Note: the PDK is modified. The flow below ran on IHP SG13G2 with a modified .lib file, in which the cells' delays, pin capacitances and power were randomly rescaled. The results are therefore not those of the original IHP SG13G2. The other PDK files (.lef, .gds, wire RC) are unchanged.

<file path="src/rtl/corr_sweep_ctrl.sv">
// Raster-sweep controller for CORR_SCORE: steps the window start, keeps the best score and its position.
// Optional early exit on a score threshold is enabled with `define CORR_EARLY_EXIT_EN.
module corr_sweep_ctrl #(
    parameter int H_RES        = 640,
    parameter int V_RES        = 480,
    parameter int SEARCH_H_RES = 32,
    parameter int SEARCH_V_RES = 32,
    parameter int STEP_X       = 8,
    parameter int STEP_Y       = 8
) (
    input  logic        iCLK,
    input  logic        iRST,
    input  logic        iStart,
    input  logic        iFinished,
    input  logic [31:0] iScore,
`ifdef CORR_EARLY_EXIT_EN
    input  logic [31:0] iThreshold,
`endif
    output logic        oCorrReady,
    output logic [12:0] oXstart,
    output logic [12:0] oYstart,
    output logic        oBusy,
    output logic        oDone,
    output logic [12:0] oBestX,
    output logic [12:0] oBestY,
    output logic [31:0] oBestScore,
    output logic [2:0]  oDbgState
);

    typedef enum logic [2:0] {
        IDLE    = 3'd0,
        FLUSH   = 3'd1,
        RUN     = 3'd2,
        CAPTURE = 3'd3,
        DONE    = 3'd4
    } state_t;

    // One extra bit so "next > limit" is evaluated without wrapping.
    localparam logic [13:0] X_LIM  = 14'(H_RES - SEARCH_H_RES);
    localparam logic [13:0] Y_LIM  = 14'(V_RES - SEARCH_V_RES);
    localparam logic [13:0] X_STEP = 14'(STEP_X);
    localparam logic [13:0] Y_STEP = 14'(STEP_Y);

    state_t      r_state;
    state_t      w_state_next;
    logic [12:0] r_xstart;
    logic [12:0] r_ystart;
    logic [12:0] r_prev_x;
    logic [12:0] r_prev_y;
    logic [12:0] r_best_x;
    logic [12:0] r_best_y;
    logic [31:0] r_best_score;
    logic        r_valid;
    logic        r_last;
    logic        w_ready;
    logic        w_early;
    logic        w_update;
    logic [13:0] w_x_next;
    logic [13:0] w_y_next;

    assign w_x_next = {1'b0, r_xstart} + X_STEP;
    assign w_y_next = {1'b0, r_ystart} + Y_STEP;

`ifdef CORR_EARLY_EXIT_EN
    assign w_early = (iScore >= iThreshold);
`else
    assign w_early = 1'b0;
`endif

    // Strict compare: equal scores keep the earliest position in raster order.
    assign w_update = w_early || !r_valid || (iScore > r_best_score);

    always_ff @(posedge iCLK) begin
        if (iRST) r_state <= IDLE;
        else      r_state <= w_state_next;
    end

    always_comb begin
        w_state_next = r_state;
        w_ready      = 1'b0;
        case (r_state)
            IDLE:    if (iStart) w_state_next = FLUSH;
            FLUSH: begin
                w_ready = 1'b1;
                if (iFinished) w_state_next = RUN;
            end
            RUN: begin
                w_ready = 1'b1;
                if (iFinished) w_state_next = CAPTURE;
            end
            CAPTURE: begin
                w_ready      = 1'b1;
                w_state_next = (w_early || r_last) ? DONE : RUN;
            end
            DONE:    if (iStart) w_state_next = FLUSH;
            default: w_state_next = IDLE;
        endcase
    end

    always_ff @(posedge iCLK) begin
        if (iRST) begin
            r_xstart     <= '0;
            r_ystart     <= '0;
            r_prev_x     <= '0;
            r_prev_y     <= '0;
            r_best_x     <= '0;
            r_best_y     <= '0;
            r_best_score <= '0;
            r_valid      <= 1'b0;
            r_last       <= 1'b0;
        end else begin
            case (r_state)
                IDLE, DONE: begin
                    if (iStart) begin
                        r_xstart     <= '0;
                        r_ystart     <= '0;
                        r_best_x     <= '0;
                        r_best_y     <= '0;
                        r_best_score <= '0;
                        r_valid      <= 1'b0;
                        r_last       <= 1'b0;
                    end
                end
                RUN: begin
                    if (iFinished) begin
                        r_prev_x <= r_xstart;
                        r_prev_y <= r_ystart;
                        if (w_x_next <= X_LIM) begin
                            r_xstart <= w_x_next[12:0];
                        end else if (w_y_next <= Y_LIM) begin
                            r_xstart <= '0;
                            r_ystart <= w_y_next[12:0];
                        end else begin
                            r_last <= 1'b1;
                        end
                    end
                end
                CAPTURE: begin
                    if (w_update) begin
                        r_best_x     <= r_prev_x;
                        r_best_y     <= r_prev_y;
                        r_best_score <= iScore;
                    end
                    r_valid <= 1'b1;
                end
                default: ;
            endcase
        end
    end

    assign oCorrReady = w_ready;
    assign oXstart    = r_xstart;
    assign oYstart    = r_ystart;
    assign oBusy      = (r_state == FLUSH) || (r_state == RUN) || (r_state == CAPTURE);
    assign oDone      = (r_state == DONE);
    assign oBestX     = r_best_x;
    assign oBestY     = r_best_y;
    assign oBestScore = r_best_score;
    assign oDbgState  = r_state;

endmodule

</file>
<file path="config.mk">
export PLATFORM = ihp-sg13g2
export DESIGN_NAME = corr_sweep_ctrl
export DESIGN_NICKNAME = d
export VERILOG_FILES = /design/src/rtl/corr_sweep_ctrl.sv
export SDC_FILE = /design/constraint.sdc
export NUM_CORES = 1
export LEC_CHECK = 0
export CAP_MARGIN = 20
export CORE_ASPECT_RATIO = 1.25
export CORE_MARGIN = 22
export CORE_UTILIZATION = 55
export CTS_CLUSTER_DIAMETER = 100
export DETAILED_ROUTE_END_ITERATION = 6
export DONT_BUFFER_PORTS = 1
export HOLD_SLACK_MARGIN = 0.08
export LIB_FILES = /design/modified/sg13g2_stdcell_typ_1p20V_25C.lib
export PLACE_DENSITY = 0.84
export SLEW_MARGIN = 20
export SYNTH_ARGS = -nofsm -noshare
export SYNTH_HDL_FRONTEND = slang
export SYNTH_SLANG_ARGS = --single-unit
</file>
<file path="constraint.sdc">
create_clock -name iCLK -period 2.15 [get_ports iCLK]
set_input_delay 0 -clock iCLK [delete_from_list [all_inputs] [get_ports iCLK]]
set_output_delay 0 -clock iCLK [all_outputs]
set_load 0.02 [all_outputs]
</file>
<file path="ihp-sg13g2_excerpts/config.mk">
# From ihp-sg13g2/config.mk (excerpt)
# The design's config.mk overrides what is set with ?=.
export DONT_USE_CELLS += \
sg13g2_lgcp_1 \
sg13g2_sighold \
sg13g2_slgcp_1 \
sg13g2_dfrbp_2
export MIN_ROUTING_LAYER    ?= Metal2
export MAX_ROUTING_LAYER    ?= Metal5
</file>
<file path="ihp-sg13g2_excerpts/tech.lef">
# From ihp-sg13g2/lef/sg13g2_tech.lef (excerpt)
LAYER Metal2
  TYPE ROUTING ;
  DIRECTION VERTICAL ;
  PITCH 0.48 ;
  WIDTH 0.20 ;
END Metal2
LAYER Metal3
  TYPE ROUTING ;
  DIRECTION HORIZONTAL ;
  PITCH 0.42 ;
  WIDTH 0.20 ;
END Metal3
LAYER Metal4
  TYPE ROUTING ;
  DIRECTION VERTICAL ;
  PITCH 0.48 ;
  WIDTH 0.20 ;
END Metal4
LAYER Metal5
  TYPE ROUTING ;
  DIRECTION HORIZONTAL ;
  PITCH 0.42 ;
  WIDTH 0.20 ;
END Metal5
# From ihp-sg13g2/lef/sg13g2_stdcell.lef (excerpt)
SITE CoreSite
  CLASS CORE ;
  SIZE 0.48 BY 3.78 ;
END CoreSite
</file>
<file path="ihp-sg13g2_excerpts/setRC.tcl">
# From ihp-sg13g2/setRC.tcl (excerpt)
# Resistance in kohm and capacitance in pF, per um of wire. Final timing uses extracted values instead.
set_layer_rc -layer Metal2 -resistance 2.53519E-03 -capacitance 1.69121E-04
set_layer_rc -layer Metal3 -resistance 1.54329E-03 -capacitance 1.82832E-04
set_layer_rc -layer Metal4 -resistance 6.31424E-04 -capacitance 1.66454E-04
set_layer_rc -layer Metal5 -resistance 6.84051E-04 -capacitance 8.57431E-05
set_wire_rc -signal -resistance 2.07259E-03 -capacitance 1.73072E-04
set_wire_rc -clock -resistance 2.48603E-03 -capacitance 1.44812E-04
</file>
<file path="ihp-sg13g2_excerpts/modified/cells.lib">
/* modified .lib: these are not the original PDK's values */
/* Excerpt of the modified library that the flow read. Cells: for some kinds of gate, the type with
   the most instances after synthesis of the first run. It also covers part of the worst setup path
   after layout of the first run. Delay tables are given for some arcs of that path, cut to the rows
   and columns near its slews and loads. Where several tables fit an arc's edges, the slowest sets
   its delay; tables that set no delay on this path are left out. Further tables are examples, with
   their first few index points only. Other cells, attributes and tables are omitted. */
/* /design/modified/sg13g2_stdcell_typ_1p20V_25C.lib (modified) */
library (sg13g2_stdcell_typ_1p20V_25C) {
  delay_model : table_lookup;
  capacitive_load_unit (1,pf);
  leakage_power_unit : "1pW";
  time_unit : "1ns";
  voltage_unit : "1V";
  nom_voltage : 1.2;
  power_lut_template (POWER_7x7ds1) {
    variable_1 : input_transition_time;
    variable_2 : total_output_net_capacitance;
  }
  lu_table_template (TIMING_DELAY_7x7ds1) {
    variable_1 : input_net_transition;
    variable_2 : total_output_net_capacitance;
  }
  power_lut_template (passive_POWER_7x1ds1) {
    variable_1 : input_transition_time;
  }
  cell (sg13g2_a21oi_1) {
    area : 9.072;
    cell_leakage_power : 114.477;
    pin (Y) {
      direction : "output";
      function : "!((A1*A2)+B1)";
      timing () {
        related_pin : "A1";
        timing_sense : negative_unate;
        timing_type : combinational;
        cell_rise (TIMING_DELAY_7x7ds1) {
          index_1 ("0.0186, 0.0966, 0.174");
          index_2 ("0.001, 0.0234, 0.039");
          values ( \
            "0.0675507, 0.257332, 0.38698", \
            "0.104613, 0.304073, 0.434331", \
            "0.124901, 0.343371, 0.475286" \
          );
        }
      }
    }
    pin (A1) {
      direction : "input";
      capacitance : 0.00210974;
    }
    pin (A2) {
      direction : "input";
      capacitance : 0.00213464;
    }
    pin (B1) {
      direction : "input";
      capacitance : 0.0020148;
    }
  }
  cell (sg13g2_and2_1) {
    area : 9.072;
    cell_leakage_power : 163.756;
    pin (X) {
      direction : "output";
      function : "(A*B)";
      timing () {
        related_pin : "A";
        timing_sense : positive_unate;
        timing_type : combinational;
        cell_rise (TIMING_DELAY_7x7ds1) {
          index_1 ("0.0186, 0.0966");
          index_2 ("0.001, 0.0234");
          values ( \
            "0.0934795, 0.190466", \
            "0.138867, 0.237225" \
          );
        }
      }
    }
    pin (A) {
      direction : "input";
      capacitance : 0.0022883;
    }
    pin (B) {
      direction : "input";
      capacitance : 0.00228251;
    }
  }
  cell (sg13g2_buf_1) {
    area : 7.2576;
    cell_leakage_power : 143.412;
    pin (X) {
      direction : "output";
      function : "A";
      internal_power () {
        related_pin : "A";
        rise_power (POWER_7x7ds1) {
          index_1 ("0.0186, 0.0966");
          index_2 ("0.001, 0.0234");
          values ( \
            "0.00468582, 0.00502202", \
            "0.0044633, 0.00473887" \
          );
        }
      }
    }
    pin (A) {
      direction : "input";
      capacitance : 0.00158437;
    }
  }
  cell (sg13g2_buf_2) {
    area : 9.072;
    pin (X) {
      direction : "output";
      function : "A";
      timing () {
        related_pin : "A";
        timing_sense : positive_unate;
        timing_type : combinational;
        cell_fall (TIMING_DELAY_7x7ds1) {
          index_1 ("0.0186, 0.0966");
          index_2 ("0.001, 0.0468");
          values ( \
            "0.0982868, 0.197334", \
            "0.156699, 0.25784" \
          );
        }
      }
    }
    pin (A) {
      direction : "input";
      capacitance : 0.00183348;
    }
  }
  cell (sg13g2_dfrbpq_1) {
    area : 48.9888;
    cell_leakage_power : 571.778;
    pin (Q) {
      direction : "output";
      function : "IQ";
    }
    pin (CLK) {
      direction : "input";
      capacitance : 0.00180029;
      internal_power () {
        rise_power (passive_POWER_7x1ds1) {
          index_1 ("0.0186, 0.0966, 0.174");
          values ( \
            "0.0122619, 0.0118332, 0.0118625" \
          );
        }
      }
    }
    pin (D) {
      direction : "input";
      capacitance : 0.000922753;
    }
    pin (RESET_B) {
      direction : "input";
      capacitance : 0.00330633;
    }
    ff (IQ,IQN) {
      clear : "RESET_B'";
      clocked_on : "CLK";
      next_state : "D";
    }
  }
  cell (sg13g2_dfrbpq_2) {
    area : 50.8032;
    pin (Q) {
      direction : "output";
      function : "IQ";
      timing () {
        related_pin : "CLK";
        timing_sense : non_unate;
        timing_type : rising_edge;
        cell_rise (TIMING_DELAY_7x7ds1) {
          index_1 ("0.0186, 0.0966");
          index_2 ("0.001, 0.0468, 0.078");
          values ( \
            "0.264617, 0.378007, 0.44683", \
            "0.323944, 0.43732, 0.506091" \
          );
        }
      }
    }
    pin (CLK) {
      direction : "input";
      capacitance : 0.00180639;
    }
    pin (D) {
      direction : "input";
      capacitance : 0.000925132;
    }
    pin (RESET_B) {
      direction : "input";
      capacitance : 0.00333497;
    }
    ff (IQ,IQN) {
      clear : "RESET_B'";
      clocked_on : "CLK";
      next_state : "D";
    }
  }
  cell (sg13g2_inv_1) {
    area : 5.4432;
    cell_leakage_power : 91.9847;
    pin (Y) {
      direction : "output";
      function : "!(A)";
      timing () {
        related_pin : "A";
        timing_sense : negative_unate;
        timing_type : combinational;
        cell_rise (TIMING_DELAY_7x7ds1) {
          index_1 ("0.0186, 0.0966");
          index_2 ("0.001, 0.0234");
          values ( \
            "0.0368108, 0.151965", \
            "0.0713018, 0.228008" \
          );
        }
      }
    }
    pin (A) {
      direction : "input";
      capacitance : 0.00235131;
    }
  }
  cell (sg13g2_mux2_1) {
    area : 18.144;
    cell_leakage_power : 209.388;
    pin (X) {
      direction : "output";
      function : "(!S*A0)+(S*A1)";
      timing () {
        related_pin : "A0";
        timing_sense : positive_unate;
        timing_type : combinational;
        cell_rise (TIMING_DELAY_7x7ds1) {
          index_1 ("0.0186, 0.0966");
          index_2 ("0.001, 0.0234, 0.039");
          values ( \
            "0.108867, 0.206182, 0.267351", \
            "0.157805, 0.255578, 0.31688" \
          );
        }
      }
    }
    pin (A0) {
      direction : "input";
      capacitance : 0.00258591;
    }
    pin (A1) {
      direction : "input";
      capacitance : 0.00268269;
    }
    pin (S) {
      direction : "input";
      capacitance : 0.00469679;
    }
  }
  cell (sg13g2_nand2_2) {
    area : 10.8864;
    pin (Y) {
      direction : "output";
      function : "!(A*B)";
      timing () {
        related_pin : "B";
        timing_sense : negative_unate;
        timing_type : combinational;
        cell_fall (TIMING_DELAY_7x7ds1) {
          index_1 ("0.0966, 0.174, 0.3294, 0.6408");
          index_2 ("0.001, 0.0468, 0.078");
          values ( \
            "0.0722679, 0.214393, 0.299075", \
            "0.0891151, 0.254146, 0.342665", \
            "0.110172, 0.319411, 0.418556", \
            "0.137528, 0.421445, 0.543171" \
          );
        }
      }
    }
    pin (A) {
      direction : "input";
      capacitance : 0.00369047;
    }
    pin (B) {
      direction : "input";
      capacitance : 0.00377067;
    }
  }
  cell (sg13g2_nand4_1) {
    area : 10.8864;
    cell_leakage_power : 73.2574;
    pin (Y) {
      direction : "output";
      function : "!(A*B*C*D)";
      internal_power () {
        related_pin : "D";
        rise_power (POWER_7x7ds1) {
          index_1 ("0.0186, 0.0966, 0.174");
          index_2 ("0.001, 0.0234");
          values ( \
            "0.00237342, 0.00233529", \
            "0.0021678, 0.00225069", \
            "0.00219082, 0.00219409" \
          );
        }
      }
    }
    pin (A) {
      direction : "input";
      capacitance : 0.00189488;
    }
    pin (B) {
      direction : "input";
      capacitance : 0.00198682;
    }
    pin (C) {
      direction : "input";
      capacitance : 0.00199919;
    }
    pin (D) {
      direction : "input";
      capacitance : 0.00197956;
    }
  }
  cell (sg13g2_nor2b_1) {
    area : 9.072;
    cell_leakage_power : 132.863;
    pin (Y) {
      direction : "output";
      function : "!(A+!B_N)";
    }
    pin (A) {
      direction : "input";
      capacitance : 0.0026896;
    }
    pin (B_N) {
      direction : "input";
      capacitance : 0.00208466;
    }
  }
  cell (sg13g2_nor4_2) {
    area : 21.7728;
    pin (Y) {
      direction : "output";
      function : "!(A+B+C+D)";
      timing () {
        related_pin : "D";
        timing_sense : negative_unate;
        timing_type : combinational;
        cell_rise (TIMING_DELAY_7x7ds1) {
          index_1 ("0.0186, 0.0966, 0.174");
          index_2 ("0.001, 0.0468, 0.078");
          values ( \
            "0.108343, 0.59145, 0.912848", \
            "0.150575, 0.636024, 0.958663", \
            "0.181673, 0.683535, 1.00586" \
          );
        }
      }
    }
    pin (A) {
      direction : "input";
      capacitance : 0.00529817;
    }
    pin (B) {
      direction : "input";
      capacitance : 0.00525979;
    }
    pin (C) {
      direction : "input";
      capacitance : 0.0052183;
    }
    pin (D) {
      direction : "input";
      capacitance : 0.00509125;
    }
  }
  cell (sg13g2_o21ai_1) {
    area : 9.072;
    cell_leakage_power : 177.296;
    pin (Y) {
      direction : "output";
      function : "!((A1+A2)*B1)";
      timing () {
        related_pin : "A2";
        timing_sense : negative_unate;
        timing_type : combinational;
        cell_rise (TIMING_DELAY_7x7ds1) {
          index_1 ("0.0966, 0.174, 0.3294, 0.6408");
          index_2 ("0.001, 0.0234, 0.039");
          values ( \
            "0.157336, 0.451066, 0.643892", \
            "0.19429, 0.513363, 0.706973", \
            "0.247604, 0.629171, 0.83419", \
            "0.326288, 0.814069, 1.05682" \
          );
        }
      }
    }
    pin (A1) {
      direction : "input";
      capacitance : 0.00273096;
    }
    pin (A2) {
      direction : "input";
      capacitance : 0.00270589;
    }
    pin (B1) {
      direction : "input";
      capacitance : 0.0025998;
    }
  }
  cell (sg13g2_or2_1) {
    area : 9.072;
    cell_leakage_power : 82.7244;
    pin (X) {
      direction : "output";
      function : "(A+B)";
      timing () {
        related_pin : "A";
        timing_sense : positive_unate;
        timing_type : combinational;
        cell_rise (TIMING_DELAY_7x7ds1) {
          index_1 ("0.0186, 0.0966, 0.174");
          index_2 ("0.001, 0.0234");
          values ( \
            "0.0653854, 0.141916", \
            "0.108495, 0.185632", \
            "0.136297, 0.214442" \
          );
        }
      }
    }
    pin (A) {
      direction : "input";
      capacitance : 0.00167875;
    }
    pin (B) {
      direction : "input";
      capacitance : 0.00156204;
    }
  }
  cell (sg13g2_tiehi) {
    area : 7.2576;
    cell_leakage_power : 49.3562;
    pin (L_HI) {
      direction : "output";
      function : "1";
    }
  }
  cell (sg13g2_xnor2_1) {
    area : 14.5152;
    pin (Y) {
      direction : "output";
      function : "!(A^B)";
      timing () {
        related_pin : "A";
        timing_sense : positive_unate;
        timing_type : combinational;
        when : "B";
        cell_rise (TIMING_DELAY_7x7ds1) {
          index_1 ("0.0186, 0.0966, 0.174");
          index_2 ("0.001, 0.0234, 0.039");
          values ( \
            "0.120326, 0.23249, 0.303867", \
            "0.171452, 0.28524, 0.356969", \
            "0.206423, 0.322045, 0.394051" \
          );
        }
      }
    }
    pin (A) {
      direction : "input";
      capacitance : 0.00371038;
    }
    pin (B) {
      direction : "input";
      capacitance : 0.00335828;
    }
  }
  cell (sg13g2_xor2_1) {
    area : 14.5152;
    cell_leakage_power : 266.136;
    pin (X) {
      direction : "output";
      function : "(A^B)";
    }
    pin (A) {
      direction : "input";
      capacitance : 0.00379188;
    }
    pin (B) {
      direction : "input";
      capacitance : 0.0033895;
    }
  }
}
</file>
The following results are with the modified .lib, not the original.
# ---- Word level (Yosys, flattened, before mapping)
# Cells that the tools add are included.
dict set report word_totals {
  reg_bits 115
  latch_bits 0
  mem_bits_rw 0
  mem_bits_ro 0
  input_bits 36
  out_inout_bits 90
  word_cells 71
  mem_count 0
}
dict set report classes {
  addsub 2
  multipliers 0
  n_div 0
  order_cmp 3
  eq_ne 12
  shifts 0
  muxes 28
  bitwise 0
  n_reduce_logical 16
}
# op n
set op_table {}
lappend op_table {{two-way mux 13 bit} 9}
lappend op_table {{one-hot mux 13 bit (2 select lines)} 4}
lappend op_table {{two-way mux 32 bit} 2}
lappend op_table {{one-hot mux 32 bit (2 select lines)} 1}
lappend op_table {{> comparator 32 bit} 1}
lappend op_table {{adder 13 x 4 -> 14 bit (second input constant)} 2}
lappend op_table {{<= comparator 14 x 10 -> 1 bit (second input constant)} 1}
lappend op_table {{<= comparator 14 x 9 -> 1 bit (second input constant)} 1}
lappend op_table {{two-way mux 3 bit} 4}
lappend op_table {{!= test 2 bit (second input constant)} 6}
lappend op_table {{one-hot mux 3 bit (4 select lines)} 1}
lappend op_table {{AND reduction 5 bit} 2}
lappend op_table {{equality test 3 x 2 -> 1 bit (second input constant)} 2}
lappend op_table {{AND reduction 3 bit} 2}
lappend op_table {{two-way mux 1 bit} 5}
lappend op_table {{one-hot mux 1 bit (2 select lines)} 2}
lappend op_table {{AND reduction 2 bit} 2}
lappend op_table {{AND reduction 4 bit} 1}
lappend op_table {{nonzero test 2 bit} 2}
lappend op_table {{equality test 3 x 1 -> 1 bit (second input constant)} 1}
lappend op_table {{equality test 3 bit (second input constant)} 1}
lappend op_table {{zero test 3 bit} 1}
lappend op_table {{logical OR 1 bit} 3}
lappend op_table {{!= test 3 bit (second input constant)} 1}
lappend op_table {{other kinds (4)} 4}

# ---- Longest topological paths before layout
# Gate-level depths: netlist of the first run.
dict set report logic_depth {
  word_depth 6
  ltp_mapped 12
  depth_no_buf 8
}

# ---- Worst setup path before layout of the first run
# No wires, ideal clock.
dict set report synth_timing {
  kind {register -> register}
  from {register r_best_score[18] (netlist: oBestScore[18])}
  to {register r_best_x[3] (netlist: oBestX[3])}
  setup_time_ps 199
  t_arrival_ps 2366
  required_ps 1951
  slack_ps -415
  path_stages_with_launch 13
  n_path_buf 4
  synth_period_minus_slack_ps 2565
  cell_sequence {dfrbpq_1 > buf_8 > xnor2_1 > nand4_1 > nor4_2 > inv_1 > nor4_2 > or3_1 > buf_8 > buf_8 > buf_8 > nand4_1 > nand4_1}
}
dict set report synth_via {
  elab_chain_len 4
}
# item line
set synth_lines {}
lappend synth_lines {{from (decl)} 52} ;# logic [31:0] r_best_score;
lappend synth_lines {{from (signal assigned)} 142} ;# r_best_score <= iScore;
lappend synth_lines {{> comparator 32 bit} 71} ;# assign w_update = w_early || !r_valid || (iScore > r_best_score);
lappend synth_lines {{logical OR 1 bit} 71}
lappend synth_lines {{!= test 2 bit (no source line)} n/a}
lappend synth_lines {{AND reduction 3 bit (no source line)} n/a}
lappend synth_lines {{to (signal assigned)} 140} ;# r_best_x <= r_prev_x;
lappend synth_lines {{to (decl)} 50} ;# logic [12:0] r_best_x;
# No other way between the ends.
# A chain may end at the register's enable or synchronous reset.

# ---- Worst setup path after layout of the first run
dict set report layout_timing {
  from {register r_best_score[16] (netlist: oBestScore[16])}
  to {register r_best_score[22] (netlist: oBestScore[22])}
}
dict set report layout_via {
  elab_chain_len 4
}
# item line
set layout_lines {}
lappend layout_lines {{> comparator 32 bit} 71}
lappend layout_lines {{logical OR 1 bit} 71}
lappend layout_lines {{!= test 2 bit (no source line)} n/a}
lappend layout_lines {{AND reduction 3 bit (no source line)} n/a}
# No other way between the ends.

# ---- Use of the excerpt's cells after synthesis of the first run
# lib_cell n area_um2
set synth_cells_by_type {}
lappend synth_cells_by_type {nand4_1 204 2220.8}
lappend synth_cells_by_type {dfrbpq_1 88 4311.0}
lappend synth_cells_by_type {buf_1 62 450.0}
lappend synth_cells_by_type {a21oi_1 39 353.8}
lappend synth_cells_by_type {buf_2 26 235.9}
lappend synth_cells_by_type {nor2b_1 25 226.8}
lappend synth_cells_by_type {inv_1 19 103.4}
lappend synth_cells_by_type {xor2_1 14 203.2}
lappend synth_cells_by_type {o21ai_1 14 127.0}
lappend synth_cells_by_type {xnor2_1 12 174.2}
lappend synth_cells_by_type {and2_1 9 81.6}
lappend synth_cells_by_type {or2_1 4 36.3}
lappend synth_cells_by_type {nor4_2 2 43.5}
lappend synth_cells_by_type {mux2_1 2 36.3}
lappend synth_cells_by_type {tiehi 1 7.3}
lappend synth_cells_by_type {{other types (18)} 219 2286.1}
lappend synth_cells_by_type {total 740 10897.2}

# ---- Slew, load and delay along the final worst setup path of the first run
# With extracted wires. A load is pins plus wire; the timer also models wire resistance, so a delay can differ from the table's value at that load.
dict set report layout_path_start {
  kind {register -> register}
  launch_clk_at_ns 0.4354
}
# lib_cell pins edge_in_out input_wire_delay_ns input_slew_ns load_pF cell_delay_ns
set layout_path_arcs {}
lappend layout_path_arcs {dfrbpq_2 CLK->Q rise->rise 0.0000 0.0481 0.0189 0.3313}
lappend layout_path_arcs {xnor2_1 A->Y rise->rise 0.0002 0.0803 0.0063 0.1876}
lappend layout_path_arcs {nand4_1 A->Y rise->fall 0.0001 0.1379 0.0084 0.1984}
lappend layout_path_arcs {nor4_2 D->Y fall->rise 0.0001 0.1733 0.0135 0.3186}
lappend layout_path_arcs {nand4_1 C->Y rise->fall 0.0003 0.3175 0.0118 0.3125}
lappend layout_path_arcs {o21ai_1 A2->Y fall->rise 0.0003 0.2293 0.0128 0.3930}
lappend layout_path_arcs {nand2_2 B->Y rise->fall 0.0002 0.3239 0.0232 0.2098}
lappend layout_path_arcs {buf_8 A->X fall->fall 0.0003 0.1558 0.0469 0.2186}
lappend layout_path_arcs {buf_2 A->X fall->fall 0.0006 0.0589 0.0164 0.1619}
lappend layout_path_arcs {nand4_1 C->Y fall->rise 0.0002 0.0609 0.0130 0.1116}
lappend layout_path_arcs {nand4_1 B->Y rise->fall 0.0003 0.1195 0.0078 0.2013}
dict set report layout_capture {
  t_arrival_ns 3.0828
  required_ns 2.3384
  slack_ns -0.7444
}

The following results are with the modified .lib, not the original.
==> results of run 1 <==
## metrics by stage
stage / setup WS [ns] / setup TNS (ns) / util, % / instance area [sq um] / std cells
detailed placement: -0.7397 / -31.63 / 63.20 / 12320 / 968
CTS: -0.6188 / -30.39 / 76.00 / 14810 / 1044
global placement: -0.5560 / -23.50 / 63.20 / 12320 / 968
floorplan: -0.1737 / -6.671 / - / 11880 / 844
finish: -0.7443 / -34.85 / 77.18 / 15040 / 1053
global route: -0.8973 / -44.31 / 77.18 / 15040 / 1053
## cell families (layout without fill, tap and decap cells)
logic type      count (synthesis)  in the layout  share of synthesized area [%]
flops                          88             88                          39.56
simple gates                  429            429                          39.08
mux                             2              2                         0.3330
compound gates                 63             63                          5.627
xor+xnor                       26             26                          3.463
buf+inv                       130            339                          11.80
other cells                     2            106                         0.1332
## cell usage after synthesis (all sizes together)
library cell  number
xor2              14
buf              111
or4                1
mux2               2
nand4            204
nor4               9
a221oi             5
or3                3
xnor2             12
nor3               9
o21ai             14
nand3             59
inv               19
tiehi              1
dfrbpq            88
nand2             47
a22oi              2
a21o               3
and4               3
and2               9
a21oi             39
or2                4
nand3b             7
nand2b            24
tielo              1
nor2              22
and3               3
nor2b             25
## worst reg2reg max path: cells and delay by family, from the launching register on
kind / cells / stage delay [ns]
and+or+nand+nor: 6 / 1.35
AOI/OAI and AO/OA: 1 / 0.39
buffers and inverters: 2 / 0.38
DFF: 1 / 0.33
xor gates and xnor gates: 1 / 0.19
## sequential cells by signal (all words and copies together) (netlist names)
| name | cells |
|---|---|
| oBestScore | 32 |
| oBestY | 10 |
| oYstart | 10 |
| r_prev_y | 10 |
| oBestX | 7 |
| oXstart | 7 |
| r_prev_x | 7 |
| oDbgState | 3 |
| r_last | 1 |
| r_valid | 1 |
## final timing paths
| kind | end | slack, ns |
|---|---|---|
| max reg2reg | oBestScore[22] | -0.74 |
| min reg2reg | r_prev_y[10] | 0.48 |
| min | oBestY[10] | 0.31 |
| max | oBestScore[22] | -0.74 |
## power by group
part           switching (uW)  total, uW  internal (uW)
Clock                     417       1420           1000
Combinational             196        347            151
Sequential               8.65       2480           2470
Total                     622       4240           3620
## layout make-up
cell class,instances,area (sq um)
repair buffers,289,3571
fillers,711,4447
flip-flops and latches,88,4326
multi-input cells,520,5407
inverters,19,105.2
clock buffers,31,865.5
tie cells,106,769.3
## what timing repair did
item / 4_1_cts / 5_1_grt
pin swaps: 81 / 46
endpoints found under the hold margin: 71 / 0
setup buffers: 10 / 6
endpoints found under the setup margin: 65 / 67
gates cloned: 0 / 0
resized for setup: 109 / 25
hold buffers: 35 / 0
## layer usage
layer,track usage [%],part of all wire (%)
Metal3,15.61,37
Metal5,0,0.40
Metal2,33.94,51
Metal4,1.712,12
==> results.ini, run 1 <==
[global_route]
grt_max_degree = 27
grt_pass1_vias = 6663
grt_pass1_wl_um = 47310
grt_antenna_before_repair = 0
grt_overflow = 0
grt_use_total_pct = 12.17

[logic_synthesis]
ys_ff_latch = 88
synth-seq-area-share_pct = 39.56
avgSynthCellArea_sq_um = 14.73
synthesis.area_sq_um = 10900
ys_top_cells_by_area = dfrbpq_1 40%, nand4_1 20%, nand3_1 4.9%
synth_area_leader_cell = dfrbpq_1
ys_types = 33
synthCells = 740
synth_top_area_share_pct = 39.56
yosys_warnings = 1

[worst_setup_path]
critPathRequiredTime_ns = 2.34
cp_num_buf_inv = 2
cp_max_fo = 8
cp.arrival_ns = 3.08
cp-start-kind = flop
reg2regPathDepth = 10
endpoint_kind = flop
crit_slowest_cell = o21ai_1
r2r-start = oBestScore[16]
cp_common_cell = nand4_1
cp.depth = 10
crit_type = reg2reg
cp_top_family = simple AND/OR/NAND/NOR gates
cpPeakStageDelay_ns = 0.39
crit_path_cell_trace = xnor2_1 > nand4_1 > nor4_2 > nand4_1 > o21ai_1 > nand2_2 > buf_8 > buf_2 > nand4_1 > nand4_1
crit_path_start = oBestScore[16]

[clock_tree]
clk_path_buf_depth = 2
h-tree-depth = 4
clkSinkCount = 88
cts_root_buf = buf_8
numCtsBuffers = 17
cts_tree = done
clock_latency_ns = 0.44
clk_pin_slew_ns = 0.05

[sta]
setup_viol = 65
final.setup_skew_ns = 0.01088
worst_slew_pin_slew_ns = 0.4050
fin_crit_ns = 2.894
setup_ws_ns = -0.7443
fanout_violations = 1
whs_ns = 0.3083
post-route-period-util_pct = 134.6
maxSlewViolCount = 0
fmax_mhz = 345.5
hold_viol_final = 0
slew_headroom_pct = 83.85
grt_setup_unrepaired = yes

[die]
nWellTaps = 0
rows = 41
coreArea_sq_um = 19490
dieArea_sq_um = 34210
ios = 126
die_w_um = 169.9
die_h_um = 201.4
start_util_pct = 55.91

[route]
metal4_length_um = 3796
antenna_left = 0
viasPerCell = 6.956
drcViolationCount = 0
drt-initial-drc-count = 891
dr.pass1.iters = 5
wirelength_um = 32110
post_drt_wl_per_cell_um = 30.50
dr_total_vias = 7325
wl_metal2_um = 16460
wl_metal3_um = 11730

[job]
drv_cap = 0

[outcome]
failed_checks = max-fanout violations, negative setup slack
status = finished, violations left

[hold_path]
worst_hold_path_type = in2reg
whs_path_depth = 5
min_from = iRST

[power]
ir_worst_vdd_uv = 14750
p_leak_uw = 0.4278
power_density_nw_per_um2 = 282.1
power_uw = 4243

[cells_and_area]
area_growth_pct = 38.05
layout.nets = 1077
diodes = 0
final_common_cell = nand4_1
final_cell_mix = 204 x nand4_1, 162 x buf_1, 88 x tiehi
layout-drive-gt1-share_pct = 15.10

[place]
portBuffers = 0
dp_hpwl_um = 21810
gp_congestion = 0.5282

(Power assumes the default switching activity.)
==> run 2: changes to the inputs <==
--- a/config.mk
+++ b/config.mk
@@ -9,6 +9,7 @@
 export CORE_ASPECT_RATIO = 1.25
 export CORE_MARGIN = 22
 export CORE_UTILIZATION = 55
+export CTS_BUF_LIST = sg13g2_buf_4 sg13g2_buf_8
 export CTS_CLUSTER_DIAMETER = 100
 export DETAILED_ROUTE_END_ITERATION = 6
 export DONT_BUFFER_PORTS = 1
The following results are with the modified .lib, not the original.
==> run 2 against run 1 <==
- the run still ends with max-fanout violations, negative setup slack unresolved
- die area stayed put
- hold slack lost 0.15 ns
- utilization shrank 1.2 points
- critical path type unchanged
- sequential cell count is the same
- design area down 1.5%
- routed wire length decreased by 3.5%
- highest routed layer unchanged
- largest cell class unchanged
- final cell count grew 0.76%
==> results.ini, run 2 (same netlist as run 1, synthesis figures left out) <==
[die]
ios = 126  ; unchanged
start_util_pct = 55.91  ; unchanged
dieArea_sq_um = 34210  ; unchanged
die_w_um = 169.9  ; unchanged
die_h_um = 201.4  ; unchanged
nWellTaps = 0  ; unchanged
coreArea_sq_um = 19490  ; unchanged
rows = 41  ; unchanged

[cells_and_area]
area_growth_pct = 35.98
layout.nets = 1085  ; +0.74%
fill_cells = 756  ; +6.3%
diodes = 0  ; unchanged
final_common_cell = nand4_1
largest_register_ffs = 32  ; unchanged
final_area_sq_um = 14820  ; -1.5%
layout-drive-gt1-share_pct = 14.99  ; -0.11 points
final_cell_mix = 204 x nand4_1, 155 x buf_1, 88 x tiehi

[worst_setup_path]
endpoint_kind = flop
critPathRequiredTime_ns = 2.21  ; -0.13 ns
cp-start-kind = flop
cp.arrival_ns = 3.18  ; +0.10 ns
crit_type = reg2reg
cp_max_fo = 8  ; unchanged

[clock_tree]
clk_path_buf_depth = 2  ; unchanged
clk_pin_slew_ns = 0.05  ; about the same
clock_latency_ns = 0.35  ; -0.09 ns
clkSinkCount = 88  ; unchanged
cts_tree = done
h-tree-depth = 4  ; unchanged
cts_root_buf = buf_8
numCtsBuffers = 17  ; unchanged

[hold_path]
worst_hold_path_type = in2reg

[global_route]
grt_pass1_wl_um = 44230  ; -6.5%
metal3_usage_pct = 14.64  ; -0.97 points
grt_max_degree = 23  ; -15%
grt_antenna_before_repair = 0  ; unchanged
grt_util_metal4_pct = 1.253  ; -0.46 points
grt_use_total_pct = 11.26  ; -0.91 points
grt_util_metal2_pct = 31.46  ; -2.5 points
grt_pass1_vias = 6434  ; -3.4%
top_usage_layer = Metal2
grt_overflow = 0  ; unchanged

[place]
portBuffers = 0  ; unchanged
pre_cts_slack_ns = -0.7397  ; unchanged
gp_congestion = 0.5282  ; unchanged
dp_hpwl_um = 21810  ; unchanged
placed_area_sq_um = 12320  ; unchanged

[sta]
final.setup_skew_ns = 0.007804  ; -0.003074 ns
setup_viol = 65  ; unchanged
hold_viol_final = 0  ; unchanged
fin_crit_ns = 3.124  ; +0.2296 ns
fanout_violations = 1  ; unchanged
post-route-period-util_pct = 145.3  ; +11 points
maxSlewViolCount = 0  ; unchanged
fmax_mhz = 320.1  ; -7.3%
slew_headroom_pct = 84.41  ; +0.56 points
grt_setup_unrepaired = yes
worst_slew_pin_slew_ns = 0.3909  ; -0.01403 ns
setup_ws_ns = -0.9739  ; -0.2296 ns

[power]
p_leak_uw = 0.4263  ; -0.34%
p_switching_uw = 556.0  ; -11%
p_int_uw = 3125  ; -14%
seq_power_share_pct = 67.2  ; +8.8 points
power_uw = 3682  ; -13%
power_density_nw_per_um2 = 248.4  ; -12%
switching_share_pct = 15.10  ; +0.45 points
pwr-share-clk_pct = 22.8  ; -11 points
p_comb_share_pct = 9.9  ; +1.7 points
ir_worst_vdd_uv = 4350  ; -71%

[route]
viasPerCell = 6.808  ; -2.1%
wirelength_um = 31000  ; -3.5%
post_drt_wl_per_cell_um = 29.22  ; -4.2%
drt-initial-drc-count = 690  ; -23%
dr_total_vias = 7223  ; -1.4%
dr.pass1.iters = 4  ; -1
antenna_left = 0  ; unchanged
drcViolationCount = 0  ; unchanged

[outcome]
status = finished, violations left
failed_checks = max-fanout violations, negative setup slack

[job]
drv_cap = 0  ; unchanged

-- run 2: area by class of cell --
class                           count  area (sq um)  share of cell area [%]
Multi-Input combinational cell    520          5418                   36.56
Timing Repair Buffer              297          3716                   25.08
Sequential cell                    88          4329                   29.22
Tie cell                          106         769.3                   5.192
Inverter                           19         108.9                  0.7347
Clock inverter                     14         76.20                  0.5143
Clock buffer                       17         401.0                   2.706
-- run 2: worst paths after layout --
| check | startpoint | end | slack [ns] | depth (start not counted) |
|---|---|---|---|---|
| setup / recovery | oBestScore[21] | oBestScore[22] | -0.97 | 10 |
| hold / removal | iRST | oYstart[12] | 0.16 | 3 |
| setup reg to reg | oBestScore[21] | oBestScore[22] | -0.97 | 10 |
| hold reg to reg | r_prev_y[11] | r_prev_y[11] | 0.48 | 2 |
-- run 2: timing repair --
action | 4_1_cts | 5_1_grt
hold buffers | 40 | 0
endpoints found under the setup margin | 65 | 68
setup buffers | 8 | 12
cloned | 0 | 0
hold endpoints to repair | 67 | 0
pin swaps | 50 | 51
resized for setup | 89 | 55
-- run 2: power by group through the flow --
stage / Combinational [uW] / Sequential, uW / Clock, uW
3_5_place_dp: 226 / 2510 / 0
2_1_floorplan: 177 / 2520 / 0
4_1_cts: 311 / 2470 / 851
6_report: 366 / 2480 / 840
5_1_grt: 393 / 2470 / 909
3_3_place_gp: 213 / 2510 / 0
-- run 2: routing by layer --
layer,wire [um],vias up
Metal1,-,3319
Metal2,15960,3337
Metal3,11630,563
Metal4,3375,4
Metal5,36,-
-- run 2: through the flow --
stage                     util [%]  TNS, ns  cells  hold slack (ns)
after floorplan                  -   -6.671    844           0.1959
after global placement       63.20   -23.50    968           0.1076
after detailed placement     63.20   -31.63    968           0.1149
after CTS                    73.00   -29.62   1047           0.1162
after global routing         76.03   -47.82   1061           0.1457
final                        76.03   -39.31   1061           0.1625
-- run 2: worst max-delay path: stages (launching register included) --
cell      delay (ns)
dfrbpq_1        0.32
xnor2_1         0.20
nand4_1         0.26
nor4_2          0.32
nand4_1         0.35
o21ai_1         0.43
nand2_2         0.22
buf_8           0.23
buf_8           0.14
nand4_1         0.10
nand4_1         0.28
